File: config.mk
export PLATFORM = asap7
export DESIGN_NAME = branch_sequencer
export DESIGN_NICKNAME = d
export VERILOG_FILES = /design/src/rtl/branch_pkg.sv /design/src/rtl/branch_cond_eval.sv /design/src/rtl/branch_sequencer.sv
export SDC_FILE = /design/constraint.sdc
export NUM_CORES = 1
export LEC_CHECK = 0
export BUFFER_PORTS_ARGS = -buffer_cell BUFx2_ASAP7_75t_R
export CAP_MARGIN = 20
export CELL_PAD_IN_SITES_DETAIL_PLACEMENT = 2
export CELL_PAD_IN_SITES_GLOBAL_PLACEMENT = 2
export CORE_MARGIN = 2
export CORE_UTILIZATION = 30
export CORNER = BC
export DETAILED_ROUTE_END_ITERATION = 10
export HOLD_SLACK_MARGIN = 15.0
export PLACE_DENSITY = 0.64
export SLEW_MARGIN = 20
export SYNTH_ARGS = -nofsm -noshare
export SYNTH_HDL_FRONTEND = slang
export SYNTH_HIERARCHICAL = 1
export SYNTH_MINIMUM_KEEP_SIZE = 0
export SYNTH_SLANG_ARGS = --single-unit
File: constraint.sdc
# times in ps, capacitances in fF
create_clock -name clk -period 1025 [get_ports clk]
set_input_delay 205 -clock clk [delete_from_list [all_inputs] [get_ports clk]]
set_output_delay 205 -clock clk [all_outputs]
set_load 5 [all_outputs]
File: src/rtl/branch_pkg.sv
// Shared definitions for the branch sequencer: condition codes, FSM states
// and default sizing.
package branch_pkg;

  localparam logic [2:0] BEQ  = 3'b000;
  localparam logic [2:0] BNE  = 3'b001;
  localparam logic [2:0] BLT  = 3'b100;
  localparam logic [2:0] BGE  = 3'b101;
  localparam logic [2:0] BLTU = 3'b110;
  localparam logic [2:0] BGEU = 3'b111;

  localparam int unsigned DEFAULT_XLEN         = 64;
  localparam int unsigned DEFAULT_FLUSH_CYCLES = 2;
  localparam int unsigned DEFAULT_CNT_W        = 32;

  typedef enum logic [1:0] {
    ST_IDLE,
    ST_RESOLVE,
    ST_REDIRECT,
    ST_FLUSH
  } br_state_e;

endpackage

File: src/rtl/branch_cond_eval.sv
// Combinational branch condition evaluator; funct3 010/011 flag illegal and
// never report taken.
module branch_cond_eval
  import branch_pkg::*;
#(
  parameter int unsigned XLEN = DEFAULT_XLEN
) (
  input  logic [2:0]      funct3,
  input  logic [XLEN-1:0] op_a,
  input  logic [XLEN-1:0] op_b,
  output logic            taken,
  output logic            illegal
);

  always_comb begin
    taken   = 1'b0;
    illegal = 1'b0;
    case (funct3)
      BEQ:     taken = (op_a == op_b);
      BNE:     taken = (op_a != op_b);
      BLT:     taken = ($signed(op_a) <  $signed(op_b));
      BGE:     taken = ($signed(op_a) >= $signed(op_b));
      BLTU:    taken = (op_a <  op_b);
      BGEU:    taken = (op_a >= op_b);
      default: illegal = 1'b1;
    endcase
  end

endmodule

File: src/rtl/branch_sequencer.sv
// Resolves one conditional branch at a time, redirects fetch on taken
// branches, then holds a fixed-length flush. Keeps saturating perf counters.
module branch_sequencer
  import branch_pkg::*;
#(
  parameter int unsigned XLEN         = DEFAULT_XLEN,
  parameter int unsigned FLUSH_CYCLES = DEFAULT_FLUSH_CYCLES,
  parameter int unsigned CNT_W        = DEFAULT_CNT_W
) (
  input  logic             clk,
  input  logic             reset,
  input  logic             br_valid,
  output logic             br_ready,
  input  logic [2:0]       br_funct3,
  input  logic [XLEN-1:0]  br_op_a,
  input  logic [XLEN-1:0]  br_op_b,
  input  logic [XLEN-1:0]  br_pc,
  input  logic [XLEN-1:0]  br_imm,
  output logic             redirect_valid,
  input  logic             redirect_ready,
  output logic [XLEN-1:0]  redirect_pc,
  output logic             flush,
  output logic             stall,
  output logic             misalign_err,
  output logic             illegal_funct3,
  output logic [CNT_W-1:0] br_count,
  output logic [CNT_W-1:0] taken_count
);

  if (FLUSH_CYCLES < 1) begin : g_bad_flush_cycles
    $error("branch_sequencer: FLUSH_CYCLES must be at least 1");
  end

  // Counter only needs to reach FLUSH_CYCLES-1.
  localparam int unsigned FCNT_W = (FLUSH_CYCLES > 1) ? $clog2(FLUSH_CYCLES) : 1;
  localparam logic [FCNT_W-1:0] FLUSH_LOAD = FCNT_W'(FLUSH_CYCLES - 1);

  br_state_e         state_q, state_d;
  logic [2:0]        funct3_q, funct3_d;
  logic [XLEN-1:0]   op_a_q, op_a_d;
  logic [XLEN-1:0]   op_b_q, op_b_d;
  logic [XLEN-1:0]   pc_q, pc_d;
  logic [XLEN-1:0]   imm_q, imm_d;
  logic              redirect_valid_q, redirect_valid_d;
  logic [XLEN-1:0]   redirect_pc_q, redirect_pc_d;
  logic              flush_q, flush_d;
  logic [FCNT_W-1:0] flush_cnt_q, flush_cnt_d;
  logic              misalign_err_q, misalign_err_d;
  logic              illegal_q, illegal_d;
  logic [CNT_W-1:0]  br_count_q, br_count_d;
  logic [CNT_W-1:0]  taken_count_q, taken_count_d;

  logic              cond_taken;
  logic              cond_illegal;
  logic [XLEN-1:0]   target;

  branch_cond_eval #(.XLEN(XLEN)) u_cond_eval (
    .funct3  (funct3_q),
    .op_a    (op_a_q),
    .op_b    (op_b_q),
    .taken   (cond_taken),
    .illegal (cond_illegal)
  );

  assign target = pc_q + imm_q;

  always_comb begin
    state_d          = state_q;
    funct3_d         = funct3_q;
    op_a_d           = op_a_q;
    op_b_d           = op_b_q;
    pc_d             = pc_q;
    imm_d            = imm_q;
    redirect_valid_d = redirect_valid_q;
    redirect_pc_d    = redirect_pc_q;
    flush_d          = flush_q;
    flush_cnt_d      = flush_cnt_q;
    misalign_err_d   = 1'b0;
    illegal_d        = 1'b0;
    br_count_d       = br_count_q;
    taken_count_d    = taken_count_q;

    case (state_q)
      ST_IDLE: begin
        if (br_valid) begin
          funct3_d = br_funct3;
          op_a_d   = br_op_a;
          op_b_d   = br_op_b;
          pc_d     = br_pc;
          imm_d    = br_imm;
          state_d  = ST_RESOLVE;
        end
      end
      ST_RESOLVE: begin
        if (br_count_q != '1) br_count_d = br_count_q + CNT_W'(1);
        state_d = ST_IDLE;
        if (cond_illegal) begin
          illegal_d = 1'b1;
        end else if (cond_taken) begin
          if (target[1:0] != 2'b00) begin
            misalign_err_d = 1'b1;
          end else begin
            redirect_pc_d    = target;
            redirect_valid_d = 1'b1;
            state_d          = ST_REDIRECT;
          end
        end
      end
      ST_REDIRECT: begin
        if (redirect_ready) begin
          redirect_valid_d = 1'b0;
          if (taken_count_q != '1) taken_count_d = taken_count_q + CNT_W'(1);
          flush_d     = 1'b1;
          flush_cnt_d = FLUSH_LOAD;
          state_d     = ST_FLUSH;
        end
      end
      ST_FLUSH: begin
        if (flush_cnt_q == '0) begin
          flush_d = 1'b0;
          state_d = ST_IDLE;
        end else begin
          flush_cnt_d = flush_cnt_q - FCNT_W'(1);
        end
      end
      default: state_d = ST_IDLE;
    endcase
  end

  always_ff @(posedge clk or posedge reset) begin
    if (reset) begin
      state_q          <= ST_IDLE;
      funct3_q         <= '0;
      op_a_q           <= '0;
      op_b_q           <= '0;
      pc_q             <= '0;
      imm_q            <= '0;
      redirect_valid_q <= 1'b0;
      redirect_pc_q    <= '0;
      flush_q          <= 1'b0;
      flush_cnt_q      <= '0;
      misalign_err_q   <= 1'b0;
      illegal_q        <= 1'b0;
      br_count_q       <= '0;
      taken_count_q    <= '0;
    end else begin
      state_q          <= state_d;
      funct3_q         <= funct3_d;
      op_a_q           <= op_a_d;
      op_b_q           <= op_b_d;
      pc_q             <= pc_d;
      imm_q            <= imm_d;
      redirect_valid_q <= redirect_valid_d;
      redirect_pc_q    <= redirect_pc_d;
      flush_q          <= flush_d;
      flush_cnt_q      <= flush_cnt_d;
      misalign_err_q   <= misalign_err_d;
      illegal_q        <= illegal_d;
      br_count_q       <= br_count_d;
      taken_count_q    <= taken_count_d;
    end
  end

  // Issue handshake is decoded straight from state.
  assign stall          = (state_q != ST_IDLE);
  assign br_ready       = ~stall;
  assign redirect_valid = redirect_valid_q;
  assign redirect_pc    = redirect_pc_q;
  assign flush          = flush_q;
  assign misalign_err   = misalign_err_q;
  assign illegal_funct3 = illegal_q;
  assign br_count       = br_count_q;
  assign taken_count    = taken_count_q;

endmodule
After elaboration in Yosys (flattened, before gate mapping). Index checks and enable logic that the tools add are counted. Widths: inputs -> output; s select.

Register bits: 394. Output and inout port bits: 134. Word-level logic and storage cells: 81.

Add/sub/neg operators: 4. Order comparisons: 4. Equal/unequal tests: 18. Multiplexer cells: 24. Bitwise gates (word level): 2. Reductions and logical operators: 15.

Operator list (number): $ge 64x64->1 (2); $lt 64x64->1 (2); $add 32x1->32 const B (2); $add 64x64->64 (1); $eq 64x64->1 (1); $ne 32x32->1 const B (2); $ne 64x64->1 (1); $mux 1 (13); $eq 3x3->1 const B (4); $mux 2 (6); $ne 2x2->1 const B (6); $reduce_and 3->1 (3); $pmux 2 s4 (1); $reduce_bool 2->1 (4); $pmux 1 s2 (3); $pmux 1 s6 (1); $reduce_and 2->1 (3); $reduce_or 6->1 (1); $reduce_and 5->1 (1); $eq 2x2->1 const B (2); $reduce_and 4->1 (1); $eq 3x1->1 const B (1); $logic_not 3->1 (1); $eq 2x1->1 const B (1); 3 further kinds (4).

Depth between registers and ports, before layout. Gate-level depths: netlist (run 1).

Depth after elaboration: 6. Depth in mapped cells: 17. Mapped depth without buffers: 16.

Hierarchy. The synthesis (run 1) kept the hierarchy.

Modules (own cells, without submodules): branch_sequencer (times used 1, cells an instance 2390, area each 339.918 µm², seq. area each 149.358 µm²); branch_cond_eval (times used 1, cells an instance 379, area each 40.182 µm², seq. area each 0.000 µm²).

Worst setup path before layout (run 1). No wires, ideal clock.

Kind: input to register. From: in redirect_ready. To: reg taken_count_q[30], in the netlist taken_count[30]. Library setup time: 15.6 ps. Arrival: 408.9 ps. Slack: 600.5 ps. Stages on the path: 8. Path buffers: 0. Path through: INVx1 OR3x2 OR4x2 OR3x2 OR3x2 OR3x2 OR3x2 XNOR2x1.

Longest elaborated chain between the ends: 1.

Ends and longest elaborated chain: start: declaration (line branch_sequencer.sv:20) `input logic redirect_ready,`; $reduce_and 3->1 (no line); end signal: assignment (line branch_sequencer.sv:160) `taken_count_q <= taken_count_d;`; end: declaration (line branch_sequencer.sv:51) `logic [CNT_W-1:0] taken_count_q, taken_count_d;`.

Every way passes these cells. A chain may end at the register's enable or synchronous reset.

Worst setup path after layout (run 1).
From: reg op_a_q[45]. To: reg redirect_pc_q[48], in the netlist redirect_pc[48].

Longest elaborated chain between the ends: 3.

Ends and longest elaborated chain: start: declaration (line branch_sequencer.sv:40) `logic [XLEN-1:0] op_a_q, op_a_d;`; start signal: assignment (line branch_sequencer.sv:149) `op_a_q <= op_a_d;`; $ge 64x64->1 (tied with other cells) (line branch_cond_eval.sv:24) `BGEU: taken = (op_a >= op_b);`; $pmux 1 s6 * (line branch_cond_eval.sv:18) `case (funct3)`; net cond_taken (line branch_sequencer.sv:53) `logic cond_taken;`; $reduce_and 4->1 (no line) *; end signal: assignment (line branch_sequencer.sv:154) `redirect_pc_q <= redirect_pc_d;`; end: declaration (line branch_sequencer.sv:45) `logic [XLEN-1:0] redirect_pc_q, redirect_pc_d;`.

Mark *: on every way through the listed nets, which the timed path passes. The rest lies on a longest branch.

==> results of run 1 <==
-- sequential cells by signal (all words and copies together), names as in the netlist --
signal / flops
redirect_valid: 1
illegal_funct3: 1
state_q: 2
flush_cnt_q: 1
redirect_pc: 64
br_count: 32
taken_count: 32
flush: 1
funct3_q: 3
imm_q: 64
op_a_q: 64
pc_q: 64
misalign_err: 1
op_b_q: 64
-- stage by stage --
step                      cells  hold WS, ps  power, mW  util (%)  cell area, um2
final                      3839         38.6       4.83      35.2             442
after CTS                  3836         38.8       4.87      35.1             441
after global placement     3788         37.5       4.32      34.2             429
after detailed placement   3788         38.6       4.35      34.2             429
after global routing       3839         40.1       5.03      35.2             442
after floorplan            3162         35.9       3.92         -             397
-- logic make-up (layout without fill, tap and decap cells) --
logic type	Yosys count	after routing	share of synthesized area, %
XOR/XNOR	214	214	9.06
other	1	394	0.0115
AND/OR/NAND/NOR	730	730	17.6
AO/OA/AOI/OAI	847	847	24.5
buffers and inverters	498	847	6.60
adder cells (fa/ha/maj)	85	85	2.95
flip-flops	394	394	39.3
-- path summary, 6_finish.rpt --
check / end
setup / recovery: redirect_pc[48]
hold / removal: br_count[31]
setup reg to reg: redirect_pc[48]
hold reg to reg: br_count[31]
max in group asynchronous: redirect_pc[17]
min in group asynchronous: taken_count[16]
-- cell usage in the layout, fill, tap and decap left out, types with 70 or more instances in the layout --
| cell type | count |
|---|---|
| AND2x2_ASAP7_75t_R | 138 |
| AND4x1_ASAP7_75t_R | 70 |
| AO21x1_ASAP7_75t_R | 246 |
| BUFx2_ASAP7_75t_R | 398 |
| DFFASRHQNx1_ASAP7_75t_R | 394 |
| INVx1_ASAP7_75t_R | 384 |
| MAJx2_ASAP7_75t_R | 84 |
| NAND2x1_ASAP7_75t_R | 241 |
| OA21x2_ASAP7_75t_R | 351 |
| OR2x2_ASAP7_75t_R | 75 |
| TIEHIx1_ASAP7_75t_R | 394 |
| XNOR2x2_ASAP7_75t_R | 142 |
-- critical path, stage by stage (launching register included) --
cell and delay (ps):
DFFASRHQNx1_ASAP7_75t_R 39, INVx1_ASAP7_75t_R 22, XNOR2x2_ASAP7_75t_R 27, AND4x1_ASAP7_75t_R 26, AND4x1_ASAP7_75t_R 29, AND3x1_ASAP7_75t_R 28, AND5x2_ASAP7_75t_R 27, AND4x1_ASAP7_75t_R 25
XOR2x1_ASAP7_75t_R 16, AO32x1_ASAP7_75t_R 20, AO211x2_ASAP7_75t_R 21, INVx1_ASAP7_75t_R 6, OR4x2_ASAP7_75t_R 76, BUFx6f_ASAP7_75t_R 54, OR4x1_ASAP7_75t_R 44, AO21x1_ASAP7_75t_R 15
OA211x2_ASAP7_75t_R 25
-- power by group --
group,leakage [nW],internal [mW],switching [mW]
clock,10.3,0.263,0.242
sequential,47.3,0.953,0.260
combinational,176,1.53,1.58
total,234,2.75,2.08
-- final cells by class --
type | count | area (um2) | area share, %
flip-flops and latches | 394 | 149 | 33.8
tie cells | 394 | 17.2 | 3.90
repair buffers | 414 | 31.7 | 7.17
clock buffers | 34 | 9.11 | 2.06
well taps | 328 | 9.56 | 2.16
multi-input cells | 1876 | 206 | 46.6
inverters | 385 | 16.9 | 3.82
clock inverters | 14 | 2.30 | 0.521
-- routing by layer --
| metal | up-vias | track usage, % | share of wire [%] |
|---|---|---|---|
| M1 | 10400 | - | - |
| M2 | 16200 | 18.6 | 39 |
| M3 | 1110 | 18.3 | 50 |
| M4 | 299 | 2.64 | 6.8 |
| M5 | 2 | 2.00 | 4.2 |
| M6 | 0 | 0 | 0 |
| M7 | - | 0 | 0 |
==> out/qor.csv, run 1 <==
stage;metric;value;unit
power_and_ir_drop;cellLeakagePower;234;nW
clock_tree;clock-sinks;394;
hold_path;holdCritStartpoint;br_count[31];
floorplanning;core_area;1260;um2
power_and_ir_drop;vdd.ir_drop.worst;2.50;mV
floorplanning;rows;131;
synth;synth-seq-area-share;39.3;%
clock_tree;cts-root-buf;BUFx8_ASAP7_75t_R;
clock_tree;tritoncts.num_buffers;26;
synth;synth.lib_cells_used.distinct;47;
floorplanning;floorplan.io_pins;397;
finish;antenna-diode-count;0;
setup_path;worst_ep_required_time;1093;ps
status;run_status;completed;
placed_design;dpl.hpwl;9.24;mm
drt;detailedRoute.firstIterationViolations;510;
synth;dominantRegCellSynth;DFFASRHQNx1_ASAP7_75t_R;
setup_path;endpoint_kind;flip-flop;
setup_path;reg2reg_setup_slack;446;ps
drt;finalWirelength;11.6;mm
drt;m3_length;5.77;mm
timing;report.final.slew_viol_count;0;
timing;relSlewSlack;29.8;%
timing;achievable-frequency;1.73;GHz
synth;yosys.area.top_type;DFFASRHQNx1_ASAP7_75t_R;
timing;finalWorstPathRequiredPeriod;579;ps
clock_tree;cts.repair_timing.setup_buffer_count;0;
global_routing;grt_pass1_wl;16.9;mm
clock_tree;tritoncts;built;
timing;postLayoutSetupSlackWorst;446;ps
clock_tree;max-clock-path-buffers;3;
drt;route.antenna.remaining_nets;0;
synth;syn_area;380;um2
global_routing;first_global_vias;27200;
setup_path;reg2reg_depth;16;
hold_path;hp-class;reg -> reg;
synth;netlist_instances;2769;
timing;max_slew.worst_pin.slew;225;ps
floorplanning;die_height;39.6;um
floorplanning;dieWidth;39.6;um
setup_path;startpoint_type;flip-flop;
global_routing;gr-usage-all-layers;8.56;%
finish;number_of_fill_cells;7172;
clock_tree;htreeDepth;1;
clock_tree;cts.repair.resized;0;
synth;synth_top_cell_area_share;39.3;%
synth;async_reset_ff_share;100;%
job;max_cap_violations;0;
synth;synth_most_common_cell;DFFASRHQNx1_ASAP7_75t_R;
setup_path;timing_worst_setup_path_type;reg -> reg;
timing;setup_tns;0;ps
synth;synthesis.area_per_instance;0.137;um2
clock_tree;postCtsHoldBufs;0;
placed_design;gpl.final_weighted_congestion;0.561;
synth;ys_top_cells_by_area;DFFASRHQNx1_ASAP7_75t_R, OA21x2_ASAP7_75t_R, XNOR2x2_ASAP7_75t_R, AO21x1_ASAP7_75t_R, NAND2x1_ASAP7_75t_R;
drt;firstDrtPassIters;4;
power_and_ir_drop;power.density;10900;nW/um2
drt;detailroute.via_count;28000;
timing;period_share;56.5;%
timing;clock-skew-final;11.2;ps
floorplanning;die_area;1570;um2
setup_path;worstSetupStartpoint;op_a_q[45];
finish;finalNetCount;3755;
timing;finalHoldViolations;0;
placed_design;post-place-ws;471;ps
clock_tree;latest_clock_arrival_within_the_worst_skew_pair;82;ps
drt;post_drt_wl_per_cell;3.01;um
synth;netlist_top_cells_count;DFFASRHQNx1_ASAP7_75t_R, INVx1_ASAP7_75t_R, OA21x2_ASAP7_75t_R;
hold_path;hold_path_depth;1;
drt;vias_per_cell;7.29;
setup_path;critical_path.max_fanout;76;
global_routing;grt_start_max_net_pins;109;
setup_path;crit-reg2reg-launch;op_a_q[45];
drt;wl_m4;785;um
clock_tree;path_clk_slew;13;ps
synth;synth-seq-cells;394;
timing;setup-violations-final;0;
drt;drcViolationCount;0;
synth;ys.warnings.count;33;
finish;ratio_of_cells_with_drive_above_1_in_the_final_layout;39.9;%
finish;area.growth.synth_to_final;16.2;%
global_routing;grt_overflow;0;
setup_path;crit_arrival;647;ps
placed_design;port_buffers;396;
timing;grt_setup_unrepaired;false;
floorplanning;initial_utilization;30.2;%
drt;route.layer.m2.wl;4.51;mm
Power figures use the tool's default switching activity.
==> run 2, diff against run 1 <==
==> constraint.sdc (replaced) <==
# times in ps, capacitances in fF
create_clock -name clk -period 565 [get_ports clk]
set_input_delay 113 -clock clk [delete_from_list [all_inputs] [get_ports clk]]
set_output_delay 113 -clock clk [all_outputs]
set_load 5 [all_outputs]
==> run 2 against run 1 <==
Effect of this change: sequential share of layout area is essentially flat; first-iteration DRC count is 27% higher; routed wire length rose by 0.87%; critical path type unchanged; count of clock-buffer cells in the layout fell by 1; sequential power rose by 82%; final cell count rose by 0.23%; hold slack got worse by 7.4 ps; die area unchanged.
==> out/qor.csv, run 2 (synthesis results as in run 1) <==
stage;metric;value;unit
drt;firstDrtPassIters;4;
floorplanning;core_area;1260;um2
finish;final_core_util;35.2;%
setup_path;critical-path-slowest-cell;DFFASRHQNx1_ASAP7_75t_R;
drt;detailedRoute.firstIterationViolations;650;
timing;relSlewSlack;32.4;%
global_routing;grt_pass1_wl;17.1;mm
drt;route.antenna.remaining_nets;0;
timing;finalHoldViolations;0;
setup_path;startpoint_type;flip-flop;
clock_tree;htreeDepth;1;
hold_path;hp-class;in -> async;
setup_path;critical_path.max_fanout;57;
clock_tree;max-clock-path-buffers;3;
timing;setup-violations-final;0;
power_and_ir_drop;cellLeakagePower;235;nW
floorplanning;initial_utilization;30.2;%
finish;layout.cells.non_filler;3848;
clock_tree;cts.repair.resized;0;
power_and_ir_drop;vdd.ir_drop.worst;4.31;mV
placed_design;gpl.final_weighted_congestion;0.564;
floorplanning;rows;131;
global_routing;gr-usage-all-layers;8.65;%
drt;post_drt_wl_per_cell;3.03;um
drt;finalWirelength;11.7;mm
clock_tree;cts.repair_timing.setup_buffer_count;0;
drt;route.layer.m2.wl;4.55;mm
timing;setup_tns;0;ps
setup_path;crit_path_frequent_cell;AND4x1_ASAP7_75t_R;
power_and_ir_drop;power.density;19800;nW/um2
setup_path;cpLargestDelayFamily;simple AND/OR/NAND/NOR gates;
finish;final_common_cell;BUFx2_ASAP7_75t_R;
setup_path;reg2reg_depth;15;
placed_design;dpl.hpwl;9.35;mm
finish;antenna-diode-count;0;
setup_path;terminus_of_the_critical_flop_to_flop_path;redirect_pc[24];
floorplanning;die_area;1570;um2
timing;clock-skew-final;10.8;ps
timing;period_share;80.1;%
global_routing;grt_start_max_net_pins;115;
setup_path;cp_cell_sequence;INVx1 > XNOR2x2 > AND4x1 > AND4x1 > AND3x1 > AND5x2 > AND4x1 > XOR2x1 > AO32x1 > AO211x2 > INVx1 > OR4x2 > BUFx6f > NAND2x1 > OA21x2;
placed_design;number_of_instances_in_the_placed_design;3798;
timing;report.final.slew_viol_count;0;
clock_tree;tritoncts.num_buffers;26;
clock_tree;clock-sinks;394;
drt;vias_per_cell;7.27;
setup_path;reg2reg_setup_slack;112;ps
setup_path;crit-reg2reg-launch;op_a_q[45];
setup_path;crit_arrival;513;ps
job;max_cap_violations;0;
floorplanning;dieWidth;39.6;um
setup_path;slowest_delay;40;ps
setup_path;timing_worst_setup_path_type;reg -> reg;
finish;ratio_of_cells_with_drive_above_1_in_the_final_layout;40.1;%
floorplanning;floorplan.io_pins;397;
global_routing;grt_overflow;0;
clock_tree;latest_clock_arrival_within_the_worst_skew_pair;82;ps
status;run_status;completed;
setup_path;worst_ep_required_time;626;ps
timing;grt_setup_unrepaired;false;
clock_tree;cts-root-buf;BUFx8_ASAP7_75t_R;
clock_tree;path_clk_slew;14;ps
timing;achievable-frequency;2.21;GHz
timing;max_slew.worst_pin.slew;216;ps
timing;finalWorstPathRequiredPeriod;453;ps
floorplanning;die_height;39.6;um
finish;layout.cells.most_common_list;BUFx2_ASAP7_75t_R, DFFASRHQNx1_ASAP7_75t_R, TIEHIx1_ASAP7_75t_R, INVx1_ASAP7_75t_R, OA21x2_ASAP7_75t_R;
drt;m3_length;5.78;mm
setup_path;endpoint_kind;flip-flop;
setup_path;path_buf_inv;3;
drt;detailroute.via_count;28000;
placed_design;port_buffers;396;
finish;area.growth.synth_to_final;16.3;%
clock_tree;tritoncts;built;
finish;finalNetCount;3764;
drt;wl_m4;792;um
drt;drcViolationCount;0;
clock_tree;postCtsHoldBufs;0;
global_routing;first_global_vias;27500;
-- run 2: cell count changes in the layout (fill, tap and decap cells not counted), moves of 2 or more --
cell	delta
BUFx3_ASAP7_75t_R	+8
INVx5_ASAP7_75t_R	+4
BUFx6f_ASAP7_75t_R	+2
INVx4_ASAP7_75t_R	-2
-- run 2: how the worst max path moves through the flow --
stage	startpoint	end	slack (ps)	cells past startpoint
final	op_a_q[45]	redirect_pc[24]	112	15
after global routing	op_a_q[45]	redirect_pc[18]	103	15
after CTS	op_a_q[45]	redirect_pc[39]	126	16
after detailed placement	op_a_q[45]	redirect_pc[56]	132	16
after global placement	op_a_q[45]	redirect_pc[56]	138	16
after floorplan	reset	br_count[0]	77	1
-- run 2: metal layers --
layer	global-route usage (%)	up-vias
M2	18.7	16200
M7	0	-
M5	2.25	4
M6	0	2
M3	18.3	1039
M4	2.71	278
M1	-	10400
-- run 2: through the flow --
stage               worst slack [ps]  total power [mW]  hold slack (ps)  cell area, um2
CTS                              126              8.84             31.6             442
detailed placement               132              7.91             37.5             431
global placement                 138              7.84             37.5             431
finish                           112              8.77             31.2             442
floorplan                       77.1              7.09             35.9             397
global route                     103              9.13             24.5             442
-- run 2: final cells by class --
cell class / instances / area [um2]
well taps: 328 / 9.56
tie cells: 394 / 17.2
multi-input cells: 1876 / 206
clock inverters: 15 / 1.97
fillers: 7182 / 815
inverters: 385 / 16.9
flip-flops and latches: 394 / 149
repair buffers: 423 / 32.4
clock buffers: 33 / 9.04
-- run 2: power by group --
group          total [mW]  internal (mW)  switching [mW]  leakage, nW
logic                5.66           2.78            2.88          177
clock network       0.914          0.475           0.439         10.3
registers            2.20           1.73           0.477         47.3
total                8.77           4.98            3.80          235
==> run 3, diff against run 2 <==
==> constraint.sdc (replaced) <==
# times in ps, capacitances in fF
create_clock -name clk -period 460 [get_ports clk]
set_input_delay 92 -clock clk [delete_from_list [all_inputs] [get_ports clk]]
set_output_delay 92 -clock clk [all_outputs]
set_load 5 [all_outputs]
==> run 3 against run 2 <==
Effect of this change: clock power is 20% higher; first-iteration DRC count down 17%; power grew 23%; via count is 0.55% higher; utilization hardly changed.
==> out/qor.csv, run 3 (synthesis results as in run 1) <==
stage;metric;value;unit
clock_tree;cts.repair_timing.setup_buffer_count;0;
clock_tree;cts-root-buf;BUFx8_ASAP7_75t_R;
drt;drcViolationCount;0;
drt;firstDrtPassIters;4;
finish;layout.cells.most_common_list;BUFx2_ASAP7_75t_R, DFFASRHQNx1_ASAP7_75t_R, TIEHIx1_ASAP7_75t_R, INVx1_ASAP7_75t_R, OA21x2_ASAP7_75t_R;
finish;area.growth.synth_to_final;16.2;%
clock_tree;tritoncts.num_buffers;25;
clock_tree;postCtsHoldBufs;0;
floorplanning;initial_utilization;30.2;%
finish;finalNetCount;3766;
finish;final_common_cell;BUFx2_ASAP7_75t_R;
timing;report.final.slew_viol_count;0;
clock_tree;path_clk_slew;17;ps
timing;finalWorstPathRequiredPeriod;454;ps
setup_path;endpoint_kind;flip-flop;
drt;route.antenna.remaining_nets;0;
floorplanning;floorplan.io_pins;397;
power_and_ir_drop;power.density;24400;nW/um2
setup_path;cp-endpoint;redirect_pc[60];
setup_path;critical_path.max_fanout;40;
clock_tree;htreeDepth;1;
power_and_ir_drop;cellLeakagePower;234;nW
clock_tree;cts.repair.resized;0;
drt;detailroute.via_count;28100;
job;max_cap_violations;0;
timing;relSlewSlack;26.2;%
setup_path;terminus_of_the_critical_flop_to_flop_path;redirect_pc[60];
timing;finalHoldViolations;0;
drt;vias_per_cell;7.30;
timing;max_slew.worst_pin.slew;236;ps
placed_design;number_of_instances_in_the_placed_design;3804;
setup_path;worstSetupStartpoint;op_a_q[53];
timing;setup-violations-final;0;
status;run_status;completed;
global_routing;grt_overflow;0;
global_routing;gr-usage-all-layers;8.64;%
timing;grt_setup_unrepaired;false;
timing;setup_tns;0;ps
timing;clock-skew-final;11.9;ps
clock_tree;max-clock-path-buffers;3;
setup_path;crit_arrival;522;ps
drt;finalWirelength;11.7;mm
setup_path;reg2reg_setup_slack;6;ps
global_routing;grt_start_max_net_pins;100;
finish;antenna-diode-count;0;
global_routing;first_global_vias;27200;
floorplanning;dieWidth;39.6;um
finish;layout.cells.non_filler;3849;
clock_tree;clock-sinks;394;
global_routing;grt_pass1_wl;17.1;mm
finish;ratio_of_cells_with_drive_above_1_in_the_final_layout;40.1;%
clock_tree;tritoncts;built;
placed_design;dpl.hpwl;9.40;mm
finish;number_of_fill_cells;7238;
timing;period_share;98.7;%
finish;multi_input_area;206;um2
drt;detailedRoute.firstIterationViolations;542;
floorplanning;die_area;1570;um2
placed_design;gpl.final_weighted_congestion;0.565;
setup_path;crit-reg2reg-launch;op_a_q[53];
floorplanning;die_height;39.6;um
clock_tree;latest_clock_arrival_within_the_worst_skew_pair;81;ps
placed_design;port_buffers;396;
finish;ff_latch_area;149;um2
setup_path;reg2reg_depth;17;
setup_path;worst_ep_required_time;528;ps
power_and_ir_drop;vdd.ir_drop.worst;4.52;mV
setup_path;startpoint_type;flip-flop;
floorplanning;rows;131;
drt;post_drt_wl_per_cell;3.03;um
hold_path;hp-class;in -> async;
floorplanning;core_area;1260;um2
setup_path;timing_worst_setup_path_type;reg -> reg;
timing;achievable-frequency;2.20;GHz
run 3: cell types whose count changed in the layout (fill, tap and decap cells not counted):
cell,change
BUFx3_ASAP7_75t_R,+4
INVx5_ASAP7_75t_R,-4
BUFx16f_ASAP7_75t_R,-3
BUFx12_ASAP7_75t_R,+2
INVx8_ASAP7_75t_R,+2
BUFx6f_ASAP7_75t_R,+1
CKINVDCx12_ASAP7_75t_R,-1
CKINVDCx14_ASAP7_75t_R,-1
CKINVDCx6p67_ASAP7_75t_R,+1
INVx3_ASAP7_75t_R,+1
INVx6_ASAP7_75t_R,-1
run 3: where the power goes:
part	switching (mW)	internal, mW	leakage [nW]
logic	3.55	3.41	177
registers	0.578	2.12	47.3
clock network	0.519	0.581	9.95
total	4.65	6.11	234
run 3: layout make-up:
| class | count | share of cell area (%) |
|---|---|---|
| Inverter | 385 | 3.84 |
| Sequential cell | 394 | 33.8 |
| Clock inverter | 12 | 0.304 |
| Clock buffer | 34 | 2.08 |
| Multi-Input combinational cell | 1876 | 46.6 |
| Timing Repair Buffer | 426 | 7.29 |
| Tie cell | 394 | 3.90 |
| Tap cell | 328 | 2.17 |
run 3: per-layer routing:
| layer | vias to the layer above | wire (um) | track usage, % |
|---|---|---|---|
| M5 | 2 | 542 | 2.26 |
| M7 | - | 0 | 0 |
| M6 | 0 | 0 | 0 |
| M2 | 16400 | 4570 | 18.7 |
| M3 | 1061 | 5800 | 18.4 |
| M4 | 293 | 769 | 2.59 |
| M1 | 10400 | - | - |
run 3: critical path: stages, from the launching register on:
cell and delay, ps:
DFFASRHQNx1_ASAP7_75t_R 39, INVx1_ASAP7_75t_R 17, XNOR2x2_ASAP7_75t_R 26, AND4x1_ASAP7_75t_R 30
AND4x1_ASAP7_75t_R 30, AND3x1_ASAP7_75t_R 28, AND5x2_ASAP7_75t_R 27, AND4x1_ASAP7_75t_R 25
XOR2x1_ASAP7_75t_R 16, AO32x1_ASAP7_75t_R 19, AO211x2_ASAP7_75t_R 21, INVx1_ASAP7_75t_R 6
OR4x2_ASAP7_75t_R 38, BUFx6f_ASAP7_75t_R 25, OR2x2_ASAP7_75t_R 29, AOI211x1_ASAP7_75t_R 13
OAI21x1_ASAP7_75t_R 10, AND3x1_ASAP7_75t_R 14
run 3: how the worst min path moves through the flow:
stage                      endpoint          from  cells after the start  slack [ps]
finish              taken_count[15]         reset                      2          21
CTS                      op_a_q[45]   br_op_a[45]                      2          15
global placement       br_count[31]  br_count[31]                      1          38
floorplan              br_count[31]  br_count[31]                      1          36
detailed placement     br_count[31]  br_count[31]                      1          38
global route        taken_count[15]         reset                      2          17
run 3: through the flow:
stage               area (um2)  power (mW)  hold WS [ps]  setup slack [ps]  util (%)
detailed placement         431        9.72          37.7              24.9      34.3
finish                     442        10.8          21.2              6.00      35.1
floorplan                  397        8.70          35.9              47.3         -
CTS                        442        10.8          15.1              9.91      35.1
global placement           431        9.65          37.6              32.0      34.3
global route               442        11.2          17.4             0.303      35.1
